## config.mk

```make
export PLATFORM = asap7
export DESIGN_NAME = score_hex_display_flat
export DESIGN_NICKNAME = d
export VERILOG_FILES = /design/src/rtl/score_hex_display_pkg.sv /design/src/rtl/score_hex_display_if.sv /design/src/rtl/score_hex_display_bin2bcd.sv /design/src/rtl/score_hex_display.sv /design/src/flat_wrapper.sv
export SDC_FILE = /design/constraint.sdc
export NUM_CORES = 1
export LEC_CHECK = 0
export BUFFER_PORTS_ARGS = -buffer_cell BUFx3_ASAP7_75t_R
export CAP_MARGIN = 25
export CORE_MARGIN = 2
export CORE_UTILIZATION = 35
export CORNER = BC
export CTS_CLUSTER_DIAMETER = 40
export DETAILED_ROUTE_END_ITERATION = 16
export SLEW_MARGIN = 10
export SYNTH_ARGS = -nofsm -noshare
export SYNTH_HDL_FRONTEND = slang
export SYNTH_SLANG_ARGS = --single-unit
export TNS_END_PERCENT = 30
```

## constraint.sdc

```tcl
# times in ps, capacitances in fF
create_clock -name Clk -period 970 [get_ports Clk]
set_input_delay 48.5 -clock Clk [delete_from_list [all_inputs] [get_ports Clk]]
set_output_delay 48.5 -clock Clk [all_outputs]
set_load 1 [all_outputs]
```

## src/rtl/score_hex_display_pkg.sv

```systemverilog
// Shared types and segment helpers for the score seven-segment display.
//   state_t   : controller states IDLE -> CONVERT -> UPDATE
//   SEG_BLANK : active-high pattern with every segment off
//   SEG_DASH  : active-high pattern with segment g only
//   seg7()    : BCD digit to active-high g..a pattern (a = bit 0)
package score_display_pkg;

   typedef enum logic [1:0] {
      IDLE    = 2'd0,
      CONVERT = 2'd1,
      UPDATE  = 2'd2
   } state_t;

   localparam logic [6:0] SEG_BLANK = 7'h00;
   localparam logic [6:0] SEG_DASH  = 7'h40;

   // Codes above 9 cannot come out of the converter; they map to blank.
   function automatic logic [6:0] seg7(input logic [3:0] bcd);
      logic [6:0] s;
      case (bcd)
         4'd0:    s = 7'h3F;
         4'd1:    s = 7'h06;
         4'd2:    s = 7'h5B;
         4'd3:    s = 7'h4F;
         4'd4:    s = 7'h66;
         4'd5:    s = 7'h6D;
         4'd6:    s = 7'h7D;
         4'd7:    s = 7'h07;
         4'd8:    s = 7'h7F;
         4'd9:    s = 7'h6F;
         default: s = SEG_BLANK;
      endcase
      return s;
   endfunction

endpackage

```

## src/rtl/score_hex_display_if.sv

```systemverilog
// Score display bus.
//   load      : request conversion of value (single-cycle strobe)
//   value     : binary score, sampled when the load is accepted
//   busy      : conversion in progress
//   done      : one-cycle pulse, hex_out updated this cycle
//   overflow  : last result did not fit in NUM_DIGITS
//   hex_out   : digit i = [8i+7:8i], bit7 = DP, [6:0] = g..a
//   fsm_state : controller state, for observation only
// Handshake: load is a strobe with no ready; a load seen while busy is kept in
// a one-deep buffer (latest wins) and started once the controller is idle, so
// no request is dropped except one that is overwritten by a newer one.
// master = score source, slave = display controller.
interface score_hex_display_if
   import score_display_pkg::*;
#(
   parameter int DATA_W     = 16,
   parameter int NUM_DIGITS = 6
);
   logic                    load;
   logic [DATA_W-1:0]       value;
   logic                    busy;
   logic                    done;
   logic                    overflow;
   logic [NUM_DIGITS*8-1:0] hex_out;
   state_t                  fsm_state;

   modport master (output load, value,
                   input  busy, done, overflow, hex_out, fsm_state);
   modport slave  (input  load, value,
                   output busy, done, overflow, hex_out, fsm_state);
endinterface

```

## src/rtl/score_hex_display_bin2bcd.sv

```systemverilog
// bin2bcd_seq: sequential double-dabble binary to BCD converter.
//   Clk, Reset : clock, asynchronous active-high reset
//   start      : load bin and begin a conversion (one step per edge follows)
//   bin        : binary input, sampled on start
//   bcd        : BCD_D packed nibbles, complete once the last step has run
//   valid      : high during the cycle whose closing edge performs the last
//                step, so a controller can leave its convert state on that edge
module bin2bcd_seq #(
   parameter int DATA_W = 16,
   parameter int BCD_D  = (DATA_W * 3) / 10 + 2
) (
   input  logic                 Clk,
   input  logic                 Reset,
   input  logic                 start,
   input  logic [DATA_W-1:0]    bin,
   output logic [BCD_D*4-1:0]   bcd,
   output logic                 valid
);
   localparam int SR_W = BCD_D * 4 + DATA_W;

   logic [SR_W-1:0] sr;
   logic [SR_W-1:0] sr_adj;
   logic [4:0]      cnt;
   logic            running;

   // Add 3 to every BCD nibble that is 5 or more before the shift.
   always_comb begin
      sr_adj = sr;
      for (int d = 0; d < BCD_D; d++) begin
         if (sr[DATA_W + 4*d +: 4] >= 4'd5)
            sr_adj[DATA_W + 4*d +: 4] = sr[DATA_W + 4*d +: 4] + 4'd3;
      end
   end

   assign valid = running && (cnt == 5'(DATA_W - 1));
   assign bcd   = sr[SR_W-1 -: BCD_D*4];

   always_ff @(posedge Clk or posedge Reset) begin
      if (Reset) begin
         sr      <= '0;
         cnt     <= '0;
         running <= 1'b0;
      end else if (start) begin
         sr      <= {{(BCD_D*4){1'b0}}, bin};
         cnt     <= '0;
         running <= 1'b1;
      end else if (running) begin
         sr  <= {sr_adj[SR_W-2:0], 1'b0};
         cnt <= cnt + 5'd1;
         if (valid)
            running <= 1'b0;
      end
   end
endmodule

```

## src/rtl/score_hex_display.sv

```systemverilog
// score_hex_display: binary score to NUM_DIGITS seven-segment digits with
// leading-zero blanking, overflow dashes and (with SCORE_DISPLAY_SIGNED_EN
// defined) a minus sign for two's complement input.
//   Clk, Reset : clock, asynchronous active-high reset
//   bus        : score_hex_display_if.slave (load/value in; busy, done,
//                overflow, hex_out, fsm_state out)
// Configuration macro: SCORE_DISPLAY_SIGNED_EN.
module score_hex_display
   import score_display_pkg::*;
#(
   parameter int DATA_W     = 16,
   parameter int NUM_DIGITS = 6,
   parameter int ACTIVE_LOW = 1
) (
   input  logic                 Clk,
   input  logic                 Reset,
   score_hex_display_if.slave   bus
);
   localparam int BCD_D = (DATA_W * 3) / 10 + 2;
   localparam int MAXD  = (BCD_D > NUM_DIGITS) ? BCD_D : NUM_DIGITS;
   localparam logic [7:0] BLANK_BYTE = (ACTIVE_LOW != 0) ? 8'hFF : 8'h00;

   state_t                  state, state_nxt;
   logic                    start;
   logic [DATA_W-1:0]       start_value, mag;
   logic                    pend_valid;
   logic [DATA_W-1:0]       pend_value;
   logic [BCD_D*4-1:0]      bcd;
   logic                    bcd_last;
   logic [MAXD*4-1:0]       bcd_pad;
   logic [3:0]              msd;
   logic                    big, ovf, neg;
   logic [6:0]              seg;
   logic [NUM_DIGITS*8-1:0] hex_nxt, hex_r;
   logic                    done_r, ovf_r;

   // A direct load wins over a buffered one.
   assign start_value = bus.load ? bus.value : pend_value;

`ifdef SCORE_DISPLAY_SIGNED_EN
   logic neg_r;
   // The most negative value negates to itself, which read as unsigned is
   // exactly its magnitude.
   assign mag = start_value[DATA_W-1] ? (~start_value + {{(DATA_W-1){1'b0}}, 1'b1})
                                      : start_value;
   assign neg = neg_r;
   always_ff @(posedge Clk or posedge Reset) begin
      if (Reset)
         neg_r <= 1'b0;
      else if (start)
         neg_r <= start_value[DATA_W-1];
   end
`else
   assign mag = start_value;
   assign neg = 1'b0;
`endif

   bin2bcd_seq #(.DATA_W(DATA_W), .BCD_D(BCD_D)) u_bin2bcd (
      .Clk   (Clk),
      .Reset (Reset),
      .start (start),
      .bin   (mag),
      .bcd   (bcd),
      .valid (bcd_last)
   );

   always_comb begin
      state_nxt = state;
      start     = 1'b0;
      case (state)
         IDLE: begin
            if (bus.load || pend_valid) begin
               start     = 1'b1;
               state_nxt = CONVERT;
            end
         end
         CONVERT: if (bcd_last) state_nxt = UPDATE;
         UPDATE:  state_nxt = IDLE;
         default: state_nxt = IDLE;
      endcase
   end

   // Blanking, overflow and sign placement from the finished BCD result.
   always_comb begin
      bcd_pad = '0;
      bcd_pad[BCD_D*4-1:0] = bcd;
      msd = '0;
      big = 1'b0;
      for (int d = 0; d < MAXD; d++) begin
         if (bcd_pad[4*d +: 4] != 4'd0) begin
            msd = 4'(d);
            if (d >= NUM_DIGITS) big = 1'b1;
         end
      end
      // A minus needs a free digit left of the most significant one.
      ovf = big || (neg && (int'(msd) + 1 >= NUM_DIGITS));
      hex_nxt = '0;
      seg     = SEG_BLANK;
      for (int i = 0; i < NUM_DIGITS; i++) begin
         seg = SEG_BLANK;
         if (ovf)
            seg = SEG_DASH;
         else if (i <= int'(msd))
            seg = seg7(bcd_pad[4*i +: 4]);
         else if (neg && (i == int'(msd) + 1))
            seg = SEG_DASH;
         hex_nxt[8*i +: 8] = (ACTIVE_LOW != 0) ? ~{1'b0, seg} : {1'b0, seg};
      end
   end

   always_ff @(posedge Clk or posedge Reset) begin
      if (Reset) begin
         state      <= IDLE;
         pend_valid <= 1'b0;
         pend_value <= '0;
         done_r     <= 1'b0;
         ovf_r      <= 1'b0;
         hex_r      <= {NUM_DIGITS{BLANK_BYTE}};
      end else begin
         state  <= state_nxt;
         done_r <= (state == UPDATE);
         if (state == UPDATE) begin
            hex_r <= hex_nxt;
            ovf_r <= ovf;
         end
         if (state != IDLE && bus.load) begin
            pend_valid <= 1'b1;
            pend_value <= bus.value;
         end else if (state == IDLE) begin
            pend_valid <= 1'b0;
         end
      end
   end

   assign bus.busy      = (state != IDLE);
   assign bus.done      = done_r;
   assign bus.overflow  = ovf_r;
   assign bus.hex_out   = hex_r;
   assign bus.fsm_state = state;
endmodule

```

## src/flat_wrapper.sv

```systemverilog
// flat-port wrapper written by rule: the top's interface ports become plain ports
module score_hex_display_flat import score_display_pkg::*;
#(
   parameter int DATA_W     = 16,
   parameter int NUM_DIGITS = 6,
   parameter int ACTIVE_LOW = 1
)
  (Clk, Reset, bus_load, bus_value, bus_busy, bus_done, bus_overflow, bus_hex_out, bus_fsm_state);
  score_hex_display_if #(.DATA_W(DATA_W), .NUM_DIGITS(NUM_DIGITS)) bus_i ();
  input  logic Clk;
  input  logic Reset;
  input wire logic [$bits(bus_i.load)-1:0] bus_load;
  input wire logic [$bits(bus_i.value)-1:0] bus_value;
  output wire logic [$bits(bus_i.busy)-1:0] bus_busy;
  output wire logic [$bits(bus_i.done)-1:0] bus_done;
  output wire logic [$bits(bus_i.overflow)-1:0] bus_overflow;
  output wire logic [$bits(bus_i.hex_out)-1:0] bus_hex_out;
  output wire logic [$bits(bus_i.fsm_state)-1:0] bus_fsm_state;
  assign bus_i.load = bus_load;
  assign bus_i.value = bus_value;
  assign bus_busy = bus_i.busy;
  assign bus_done = bus_i.done;
  assign bus_overflow = bus_i.overflow;
  assign bus_hex_out = bus_i.hex_out;
  assign bus_fsm_state = bus_i.fsm_state;
  score_hex_display #(.DATA_W(DATA_W), .NUM_DIGITS(NUM_DIGITS), .ACTIVE_LOW(ACTIVE_LOW)) u_core (.Clk(Clk), .Reset(Reset), .bus(bus_i));
endmodule
```

## asap7_excerpts/config.mk

```make
# Some lines of asap7/config.mk
# The design's config.mk overrides what is set with ?=.
export DONT_USE_CELLS          = *x1p*_ASAP7* *xp*_ASAP7*
export DONT_USE_CELLS          += SDF* ICG*
export PLACE_DENSITY ?= 0.60
export MIN_ROUTING_LAYER       ?= M2
export MIN_CLK_ROUTING_LAYER   ?= M4
export MAX_ROUTING_LAYER       ?= M7
```

## asap7_excerpts/tech.lef

```lef
# Some lines of asap7/lef/asap7_tech_1x_201209.lef
LAYER M1
  TYPE ROUTING ;
  DIRECTION VERTICAL ;
  PITCH 0.036 ;
  WIDTH 0.018 ;
END M1
LAYER M2
  TYPE ROUTING ;
  DIRECTION HORIZONTAL ;
  WIDTH 0.018 ;
  PITCH 0.045 0.036 ;
END M2
LAYER M3
  TYPE ROUTING ;
  DIRECTION VERTICAL ;
  PITCH 0.036 ;
  WIDTH 0.018 ;
END M3
LAYER M4
  TYPE ROUTING ;
  DIRECTION HORIZONTAL ;
  PITCH 0.048 ;
  WIDTH 0.024 ;
END M4
LAYER M5
  TYPE ROUTING ;
  DIRECTION VERTICAL ;
  PITCH 0.048 ;
  WIDTH 0.024 ;
END M5
LAYER M6
  TYPE ROUTING ;
  DIRECTION HORIZONTAL ;
  PITCH 0.064 ;
  WIDTH 0.032 ;
END M6
LAYER M7
  TYPE ROUTING ;
  DIRECTION VERTICAL ;
  PITCH 0.064 ;
  WIDTH 0.032 ;
  TYPE ROUTING ;
  DIRECTION VERTICAL ;
END M7
# Some lines of asap7/lef/asap7sc7p5t_28_R_1x_220121a.lef
SITE asap7sc7p5t
  CLASS CORE ;
  SIZE 0.054 BY 0.270 ;
END asap7sc7p5t
```

## asap7_excerpts/setRC.tcl

```tcl
# Some lines of asap7/setRC.tcl
# kohm/um and fF/um, for estimates until the routed wires are extracted.
set_layer_rc -layer M2 -resistance 4.62311E-02 -capacitance 1.84542E-01
set_layer_rc -layer M3 -resistance 3.63251E-02 -capacitance 1.53955E-01
set_layer_rc -layer M4 -resistance 2.03083E-02 -capacitance 1.89434E-01
set_layer_rc -layer M5 -resistance 1.93005E-02 -capacitance 1.71593E-01
set_layer_rc -layer M6 -resistance 1.18619E-02 -capacitance 1.76146E-01
set_layer_rc -layer M7 -resistance 1.25311E-02 -capacitance 1.47030E-01
set_wire_rc -signal -resistance 3.23151E-02 -capacitance 1.73323E-01
set_wire_rc -clock -resistance 5.13971E-02 -capacitance 1.44549E-01
```

## asap7_excerpts/cells.lib

```liberty
/* Parts of the Liberty data used for synthesis and timing (excerpt, values as in the source). It
   holds, for a selection of cell families, the type with the most instances after synthesis. It
   also covers part of the worst setup path after layout. Delay tables are given for some arcs of
   that path. The other tables are samples, cut to their first index points. All files have the
   units and conditions of the first. Other cells, attributes and tables are omitted. */
/* asap7/lib/NLDM/asap7sc7p5t_AO_RVT_FF_nldm_211120.lib.gz */
library (asap7sc7p5t_AO_RVT_FF_nldm_211120) {
  delay_model : table_lookup;
  capacitive_load_unit (1,ff);
  leakage_power_unit : "1pW";
  time_unit : "1ps";
  voltage_unit : "1V";
  nom_temperature : 0;
  nom_voltage : 0.77;
  operating_conditions (PVT_0P77V_0C) {
    process : 1;
    temperature : 0;
    voltage : 0.77;
  }
  cell (AO21x1_ASAP7_75t_R) {
    area : 0.08748;
    leakage_power () {
      value : 82.0151;
    }
    pin (Y) {
      direction : output;
      function : "(A1 * A2) + (B)";
    }
    pin (A1) {
      direction : input;
      capacitance : 0.620008;
    }
    pin (A2) {
      direction : input;
      capacitance : 0.634173;
    }
    pin (B) {
      direction : input;
      capacitance : 0.634463;
    }
  }
}
/* asap7/lib/NLDM/asap7sc7p5t_INVBUF_RVT_FF_nldm_220122.lib.gz */
library (asap7sc7p5t_INVBUF_RVT_FF_nldm_211120) {
  lu_table_template (delay_template_7x7_x1) {
    variable_1 : input_net_transition;
    variable_2 : total_output_net_capacitance;
  }
  cell (BUFx3_ASAP7_75t_R) {
    area : 0.08748;
    pin (Y) {
      direction : output;
      function : "A";
      timing () {
        related_pin : "A";
        timing_sense : positive_unate;
        timing_type : combinational;
        cell_rise (delay_template_7x7_x1) {
          index_1 ("5, 10, 20, 40, 80, 160, 320");
          index_2 ("1.44, 2.88, 5.76, 11.52, 23.04, 46.08, 92.16");
          values ( \
            "11.5991, 13.2707, 16.1685, 21.4832, 31.7658, 52.1587, 92.8633", \
            "13.1278, 14.7776, 17.6644, 22.9715, 33.2555, 53.6453, 94.3518", \
            "15.8255, 17.495, 20.3944, 25.6585, 35.9459, 56.3511, 97.0527", \
            "19.397, 21.1285, 24.0605, 29.4169, 39.6587, 60.0748, 100.767", \
            "24.01, 25.8579, 28.8689, 34.2457, 44.549, 64.9698, 105.804", \
            "29.7434, 31.8028, 35.0564, 40.4207, 50.6544, 71.1613, 111.883", \
            "36.184, 38.5544, 42.1955, 48.0169, 58.3653, 78.6883, 119.356" \
          );
        }
      }
    }
    pin (A) {
      direction : input;
      capacitance : 0.693513;
    }
  }
  cell (INVx1_ASAP7_75t_R) {
    area : 0.04374;
    leakage_power () {
      value : 32.6162;
    }
    pin (Y) {
      direction : output;
      function : "!A";
    }
    pin (A) {
      direction : input;
      capacitance : 0.683716;
    }
  }
  cell (INVx2_ASAP7_75t_R) {
    area : 0.05832;
    pin (Y) {
      direction : output;
      function : "!A";
      timing () {
        related_pin : "A";
        timing_sense : negative_unate;
        timing_type : combinational;
        cell_fall (delay_template_7x7_x1) {
          index_1 ("5, 10, 20, 40, 80, 160, 320");
          index_2 ("1.44, 2.88, 5.76, 11.52, 23.04, 46.08, 92.16");
          values ( \
            "4.47426, 6.20442, 9.5891, 16.3103, 29.6125, 56.3383, 109.688", \
            "5.5889, 7.70026, 11.1566, 17.8942, 31.1912, 57.9566, 111.218", \
            "7.02784, 9.84565, 14.151, 21.0103, 34.3626, 60.9401, 114.352", \
            "8.81972, 12.6278, 18.3764, 26.9845, 40.8532, 67.3162, 120.692", \
            "10.8972, 15.9492, 23.5895, 35.3561, 52.8341, 80.2448, 133.61", \
            "13.0908, 19.7824, 30.0078, 45.5245, 69.041, 104.484, 160.105", \
            "14.6247, 23.7224, 37.5652, 58.4144, 90.0868, 136.842, 207.862" \
          );
        }
      }
    }
    pin (A) {
      direction : input;
      capacitance : 1.32045;
    }
  }
}
/* asap7/lib/NLDM/asap7sc7p5t_SIMPLE_RVT_FF_nldm_211120.lib.gz */
library (asap7sc7p5t_SIMPLE_RVT_FF_nldm_250407) {
  cell (NAND2x1_ASAP7_75t_R) {
    area : 0.08748;
    cell_leakage_power : 73.0228;
    leakage_power () {
      value : 73.0228;
    }
    pin (Y) {
      direction : output;
      function : "(!A) + (!B)";
    }
    pin (A) {
      direction : input;
      capacitance : 1.07898;
    }
    pin (B) {
      direction : input;
      capacitance : 1.08055;
    }
  }
}
/* asap7/lib/NLDM/asap7sc7p5t_SEQ_RVT_FF_nldm_220123.lib */
library (asap7sc7p5t_SEQ_RVT_FF_nldm_220123) {
  lu_table_template (delay_template_7x7) {
    variable_1 : input_net_transition;
    variable_2 : total_output_net_capacitance;
  }
  power_lut_template (passive_power_template_7x1) {
    variable_1 : input_transition_time;
  }
  cell (DFFASRHQNx1_ASAP7_75t_R) {
    area : 0.37908;
    leakage_power () {
      value : 190.671;
    }
    pin (QN) {
      direction : output;
      function : "IQN";
      timing () {
        related_pin : "CLK";
        timing_sense : non_unate;
        timing_type : rising_edge;
        cell_rise (delay_template_7x7) {
          index_1 ("5, 10, 20, 40, 80, 160, 320");
          index_2 ("0.72, 1.44, 2.88, 5.76, 11.52, 23.04, 46.08");
          values ( \
            "36.9439, 40.4758, 46.3054, 55.9834, 72.4464, 103.23, 163.707", \
            "38.459, 42.001, 47.8334, 57.5094, 74.0094, 104.727, 165.441", \
            "41.1668, 44.7092, 50.5411, 60.2201, 76.7139, 107.432, 168.159", \
            "45.1073, 48.6359, 54.4694, 64.1477, 80.6348, 111.372, 172.001", \
            "50.24, 53.786, 59.6159, 69.2883, 85.7843, 116.456, 177.253", \
            "56.9003, 60.432, 66.263, 75.9417, 92.3965, 123.158, 183.723", \
            "64.9872, 68.507, 74.3301, 83.9773, 100.474, 131.281, 191.669" \
          );
        }
      }
    }
    pin (CLK) {
      direction : input;
      capacitance : 0.503152;
      internal_power () {
        when : "(!D * !RESETN * !SETN * !QN)";
        rise_power (passive_power_template_7x1) {
          index_1 ("5, 10");
          values ( \
            "0.3345, 0.32966" \
          );
        }
      }
    }
    pin (D) {
      direction : input;
      capacitance : 0.623429;
    }
    pin (RESETN) {
      direction : input;
      capacitance : 0.802909;
    }
    pin (SETN) {
      direction : input;
      capacitance : 1.16446;
    }
    ff (IQN,IQNN) {
      clear : "!SETN";
      clocked_on : "CLK";
      next_state : "!D";
      preset : "!RESETN";
    }
  }
}
```

---- After elaboration in Yosys (flattened, before gate mapping) ----
Memories as Yosys holds them, arrays and structs flattened.
Cells that the tools add are included.
W data, S select, Z words.
word-level totals
  register bits after elaboration ......... 114
  memories ................................ 6
  bits in latches ......................... 0
  memory bits (read-only) ................. 672
  bits in writable memories ............... 0
memory list
  memory           depth  width  rd ports  clocked after memory_dff  wr ports  line                         source
  (no name shown)  16     7      1         0                         0         score_hex_display_pkg.sv:20  case (bcd)
  (no name shown)  16     7      1         0                         0         score_hex_display_pkg.sv:20
  (no name shown)  16     7      1         0                         0         score_hex_display_pkg.sv:20
  (no name shown)  16     7      1         0                         0         score_hex_display_pkg.sv:20
  (no name shown)  16     7      1         0                         0         score_hex_display_pkg.sv:20
  (no name shown)  16     7      1         0                         0         score_hex_display_pkg.sv:20
operators by class
  div/mod/pow operators ................... 0
  shift operators ......................... 0
  magnitude comparators ................... 11
  add/sub/neg operators ................... 7
  bitwise gates (word level) .............. 6
  reduce and logical (&&, ||, !) cells .... 13
  multiplexer cells ....................... 31
  multipliers ............................. 0
  equal/unequal tests ..................... 5
operators with widths
  kind                   number
  $mux W40               2
  $not A7 Y8             6
  $mux W7                5
  $ge A4 B3 Y1 const B   6
  $add A4 B2 Y4 const B  5
  $mux W4                5
  $reduce_bool A4 Y1     5
  $mux W16               1
  $mux W5                2
  $mux W3                3
  $mux W1                8
  $mux W2                4
  $le A2 B3 Y1 const A   2
  $le A3 B3 Y1 const A   2
  $reduce_bool A2 Y1     3
  $add A5 B1 Y5 const B  1
  $eq A5 B4 Y1 const B   1
  $ne A2 B1 Y1 const B   2
  $pmux W2 S2            1
  $add A3 B2 Y3 const B  1
  $le A1 B3 Y1 const A   1
  $eq A2 B1 Y1 const B   1
  $eq A2 B2 Y1 const B   1
  $logic_and A1 B1 Y1    2
  3 further kinds        3

---- Logic depth before layout (Yosys ltp) ----
  word-level depth ........................ 9
  depth in mapped cells ................... 6
  mapped depth without buffers ............ 5

---- Hierarchy ----
A second synthesis with hierarchy kept.
second synthesis, totals
  cell total of the unflattened synthesis .. 716
  area total of the unflattened synthesis .. 95.470 sq um
by module, submodules not included
  module             cells an instance  times used  area each (sq um)
  score_hex_display  423                1           55.943
  bin2bcd_seq        293                1           39.526

---- Worst setup path after synthesis ----
Ideal clock, no wire load.
  path type ............................... reg-to-reg
  start ................................... register u_core.state[1] (netlist: u_core.bus.fsm_state[1])
  end ..................................... register u_core.hex_r[14] (netlist: u_core.bus.hex_out[14])
  setup time .............................. 15.2 ps
  stages on the path, launching flop included .. 7
  arrival time ............................ 160.5 ps
  setup slack ............................. 794.3 ps
  clock period less this slack ............ 175.7 ps
  data required time ...................... 954.8 ps
  cell sequence ........................... DFFASRHQNx1 > INVx2 > NAND2x2 > INVx2 > BUFx2 > OA211x2 > AOI21x1
on the way
  cells in the longest elaborated chain, start to end .. 1
ends and longest elaborated chain
  what                      line                      source
  start: declaration        score_hex_display.sv:23   state_t state, state_nxt;
  start signal: assignment  score_hex_display.sv:120  state <= state_nxt;
  $eq A2 B2 Y1              score_hex_display.sv:122  if (state == UPDATE) begin
  end signal: assignment    score_hex_display.sv:118  hex_r <= {NUM_DIGITS{BLANK_BYTE}};
  end signal: assignment    score_hex_display.sv:123  hex_r <= hex_nxt;
  end: declaration          score_hex_display.sv:34   logic [NUM_DIGITS*8-1:0] hex_nxt, hex_r;
No other way between the ends.
A chain may end at the register's enable or synchronous reset.

---- Final worst setup path ----
  start ................................... register u_core.state[1] (netlist: u_core.bus.fsm_state[1])
  end ..................................... register u_core.hex_r[28] (netlist: u_core.bus.hex_out[28])
The elaborated chain is that of the path after synthesis.

---- The excerpt's cells in the synthesized netlist ----
cells by type
  cell type                      number  total area (sq um)
  DFFASRHQNx1                    108     40.941
  AO21x1                         90      7.873
  INVx1                          85      3.718
  NAND2x1                        72      6.299
  BUFx3                          7       0.612
  INVx2                          2       0.117
  types not in the excerpt (29)  325     34.263
  total                          689     93.822

---- Cell delays on the worst setup path of the routed design ----
Loads are pin plus wire capacitance. Wire resistance can move a delay away from a plain table lookup.
launch
  path type ............................... reg-to-reg
  launch clock arrival .................... 50.1 ps
arcs
  cell type    pins       transitions   input wire delay (ps)  input slew (ps)  fanout  load (fF)  arc delay (ps)  output arrival (ps)
  DFFASRHQNx1  CLK -> QN  rise -> rise  0.0                    23.1             5       5.64       60.3            110.4
  INVx2        A -> Y     rise -> fall  0.3                    44.0             5       5.33       17.8            128.4
  NAND2x2      B -> Y     fall -> rise  0.3                    23.6             1       0.78       9.4             138.2
  BUFx3        A -> Y     rise -> rise  0.1                    16.0             44      55.71      40.0            178.2
  INVx2        A -> Y     rise -> fall  48.0                   188.3            24      20.23      63.7            289.9
  OA211x2      C -> Y     fall -> fall  2.6                    101.0            5       6.11       64.0            356.5
  AOI22x1      B1 -> Y    fall -> rise  1.0                    25.7             1       0.80       13.8            371.2
at the end point
  arrival time ............................ 371.3 ps
  data required time ...................... 1007.5 ps
  setup slack ............................. 636.2 ps

==> impl_metrics.py <==
metrics = {
    "timing": {
        "rsz0062_at_grt": "false",
        "setup_ws_ps": 636.2,
        "hold_ws_ps": 6.334,
        "max_slew_margin_pct": 33.19,
        "skew_ps": 3.706,
        "hold_viol_final": 0,
        "max_freq_ghz": 2.996,
        "drv_slew": 0,
        "tns_ps": 0,
        "worstMarginPinSlew_ps": 213.8,
        "finalSetupViolations": 0,
        "timing.final.crit_share_pct": 34.41,
        "finalCriticalPeriod_ps": 333.8,
    },
    "route": {
        "avgViaCountPerCell": 6.685,
        "drc": 0,
        "first_pass_iters": 4,
        "wl_per_cell_um": 1.893,
        "routed_wl_um": 1791,
        "drt_iter0_drc": 162,
        "ant_nets": 0,
        "via_count": 6324,
    },
    "synthesis": {
        "avgSynthCellArea_sq_um": 0.1362,
        "yosysWarnings": 1,
        "synth_compound_area_share_pct": 26.59,
        "synth_top_cell_by_area": "DFFASRHQNx1",
        "syn_inst": 689,
        "synth_area_leaders": "DFFASRHQNx1 (44%), AO21x1 (8.4%), NAND2x1 (6.7%), OA21x2 (5.7%), OA211x2 (4.2%)",
        "synthAdderAreaFrac_pct": 0.5594,
        "synth.top_cell.area_share_pct": 43.64,
        "ys.flop_type": "DFFASRHQNx1",
        "synthArstFlopShare_pct": 100.0,
        "synthSimpleGateAreaFrac_pct": 17.25,
        "synth_cell_types": 35,
        "synth-seq-cells": 108,
        "syn-cell-area_sq_um": 93.82,
        "synthXorXnorAreaFrac_pct": 2.735,
        "synth_comb_area_leader": "compound AO/OA/AOI/OAI gates",
        "yosysSeqAreaShare_pct": 43.64,
    },
    "hold_path": {
        "hp-class": "input port to async pin",
    },
    "worst_setup_path": {
        "crit_chain": "INVx2 > NAND2x2 > BUFx3 > INVx2 > OA211x2 > AOI22x1",
        "startpoint_type": "flip-flop",
        "critPathLaunch": "u_core.bus.fsm_state[1]$_DFFE_PP0P_",
        "reg2reg_depth": 6,
        "regToRegStartpoint": "u_core.bus.fsm_state[1]$_DFFE_PP0P_",
        "crit_top_cell": "INVx2",
        "path_delay_family": "buffers and inverters",
        "worstSetupPathType": "flip-flop to flip-flop",
        "endpoint_kind": "flip-flop",
        "slowest_stage": "OA211x2",
        "reg2reg_setup_slack_ps": 636,
        "timing.critical_path.fanout_max": 44,
        "max_stage_delay_ps": 64,
        "cp_num_buf_inv": 3,
        "crit_arrival_ps": 371,
        "timing.rr.end": "u_core.bus.hex_out[28]$_DFFE_PP1P_",
        "crit_required_ps": 1008,
    },
    "final_layout": {
        "design_area_sq_um": 105.8,
        "layout_common_cells": "TIEHIx1 (114), DFFASRHQNx1 (108), AO21x1 (90)",
        "syn_to_final_growth_pct": 12.81,
        "final_util_pct": 40.06,
        "fill_cells": 1402,
        "final_common_cell": "TIEHIx1",
        "final_cells": 946,
        "antennaDiodeCount": 0,
        "drive_gt1_share_pct": 27.36,
        "finalNetCount": 840,
    },
    "cts": {
        "cts_root_buffer": "BUFx4",
        "cts_tree": "done",
        "cts_buffers": 9,
        "cts.sinks": 108,
        "cts-htree-levels": 3,
        "clk_pin_slew_ps": 24,
        "cts_resized": 0,
        "clock_latency_ps": 51,
        "clockBufferDepth": 2,
        "postCtsSetupRepairBufs": 0,
        "cts_hold_buf": 0,
    },
    "floorplan": {
        "die_x_um": 20.37,
        "die_h_um": 20.37,
        "die_area_sq_um": 415.0,
        "core_area_sq_um": 264.2,
        "start_util_pct": 35.51,
        "io_pins": 72,
        "row_count": 60,
    },
    "global_routing": {
        "grt_overflow_total": 0,
        "grt_max_degree": 56,
        "track_usage_pct": 5.289,
        "grt_pass1_vias": 5665,
        "grt_pass1_wl_um": 2916,
    },
    "placement": {
        "place_ws_ps": 670.2,
        "portBuffers": 64,
        "dpl-instance-area_sq_um": 104.2,
        "gp_congestion": 0.5225,
        "dp_hpwl_um": 1239,
        "placed_cells": 930,
    },
    "power_and_ir_drop": {
        "ir_drop_mv": 2.377,
        "power_mw": 0.9590,
        "leakagePower_nw": 52.09,
        "powerDensity_nw_per_um2": 9061,
    },
    "status": {
        "status": "completed",
    },
    "flow_run": {
        "cap_viol_max_count": 0,
    },
}
## worst max path at each step
stage	depth (start not counted)	slack (ps)	end
floorplan	1	593	u_core.bus.hex_out[0]$_DFFE_PP1P_
global placement	6	672	u_core.bus.hex_out[26]$_DFFE_PP1P_
detailed placement	6	670	u_core.bus.hex_out[28]$_DFFE_PP1P_
CTS	6	668	u_core.bus.hex_out[28]$_DFFE_PP1P_
global route	6	631	u_core.bus.hex_out[28]$_DFFE_PP1P_
finish	6	636	u_core.bus.hex_out[28]$_DFFE_PP1P_
## per-layer routing
layer  vias to the layer above  track usage [%]  routed length (um)
M1                        2447                -                   -
M2                        3614            12.47                 746
M3                         212            10.19                 866
M4                          51            1.925                 135
M5                           0            1.302                  43
M6                           0                0                   0
M7                           -                0                   0
## flip-flops by register name, summed over array words and instances, names as in the netlist
register,cells
u_core.u_bin2bcd.cnt,5
u_core.bus.hex_out,42
u_core.pend_valid,1
u_core.u_bin2bcd.sr,40
u_core.pend_value,16
u_core.bus.done,1
u_core.u_bin2bcd.running,1
u_core.bus.fsm_state,2
## logic make-up (layout without fill, tap and decap cells)
group | Yosys count | in the layout
compound gates | 232 | 232
simple gates | 178 | 178
buf+inv | 149 | 173
flops | 108 | 108
xor+xnor | 16 | 16
fa+ha+maj | 4 | 4
other cells | 2 | 115
## where the power goes
part | leakage [nW] | total [mW] | switching (mW) | internal (mW)
Combinational | 38.2 | 0.497 | 0.211 | 0.287
Clock | 1.28 | 0.0931 | 0.0614 | 0.0317
Sequential | 12.6 | 0.369 | 0.102 | 0.266
Total | 52.1 | 0.959 | 0.374 | 0.585
## synth_stat cells, types with 15 or more instances
master,n
AND3x1,15
OA211x2,34
NAND2x1,72
AOI22x1,21
INVx1,85
DFFASRHQNx1,108
BUFx2,53
AOI21x1,18
NOR2x1,28
OR2x2,15
OA21x2,52
AO21x1,90
## cell type report
class / instances / area [sq um] / area share (%)
sequential: 108 / 40.94 / 38.68
multi-input combinational: 430 / 44.22 / 41.78
clock inverter: 6 / 0.5686 / 0.5373
tap: 120 / 3.499 / 3.306
tie: 115 / 5.030 / 4.753
inverter: 87 / 3.864 / 3.651
timing repair buffer: 70 / 6.619 / 6.254
clock buffer: 10 / 1.094 / 1.033
(Power assumes the default switching activity.)
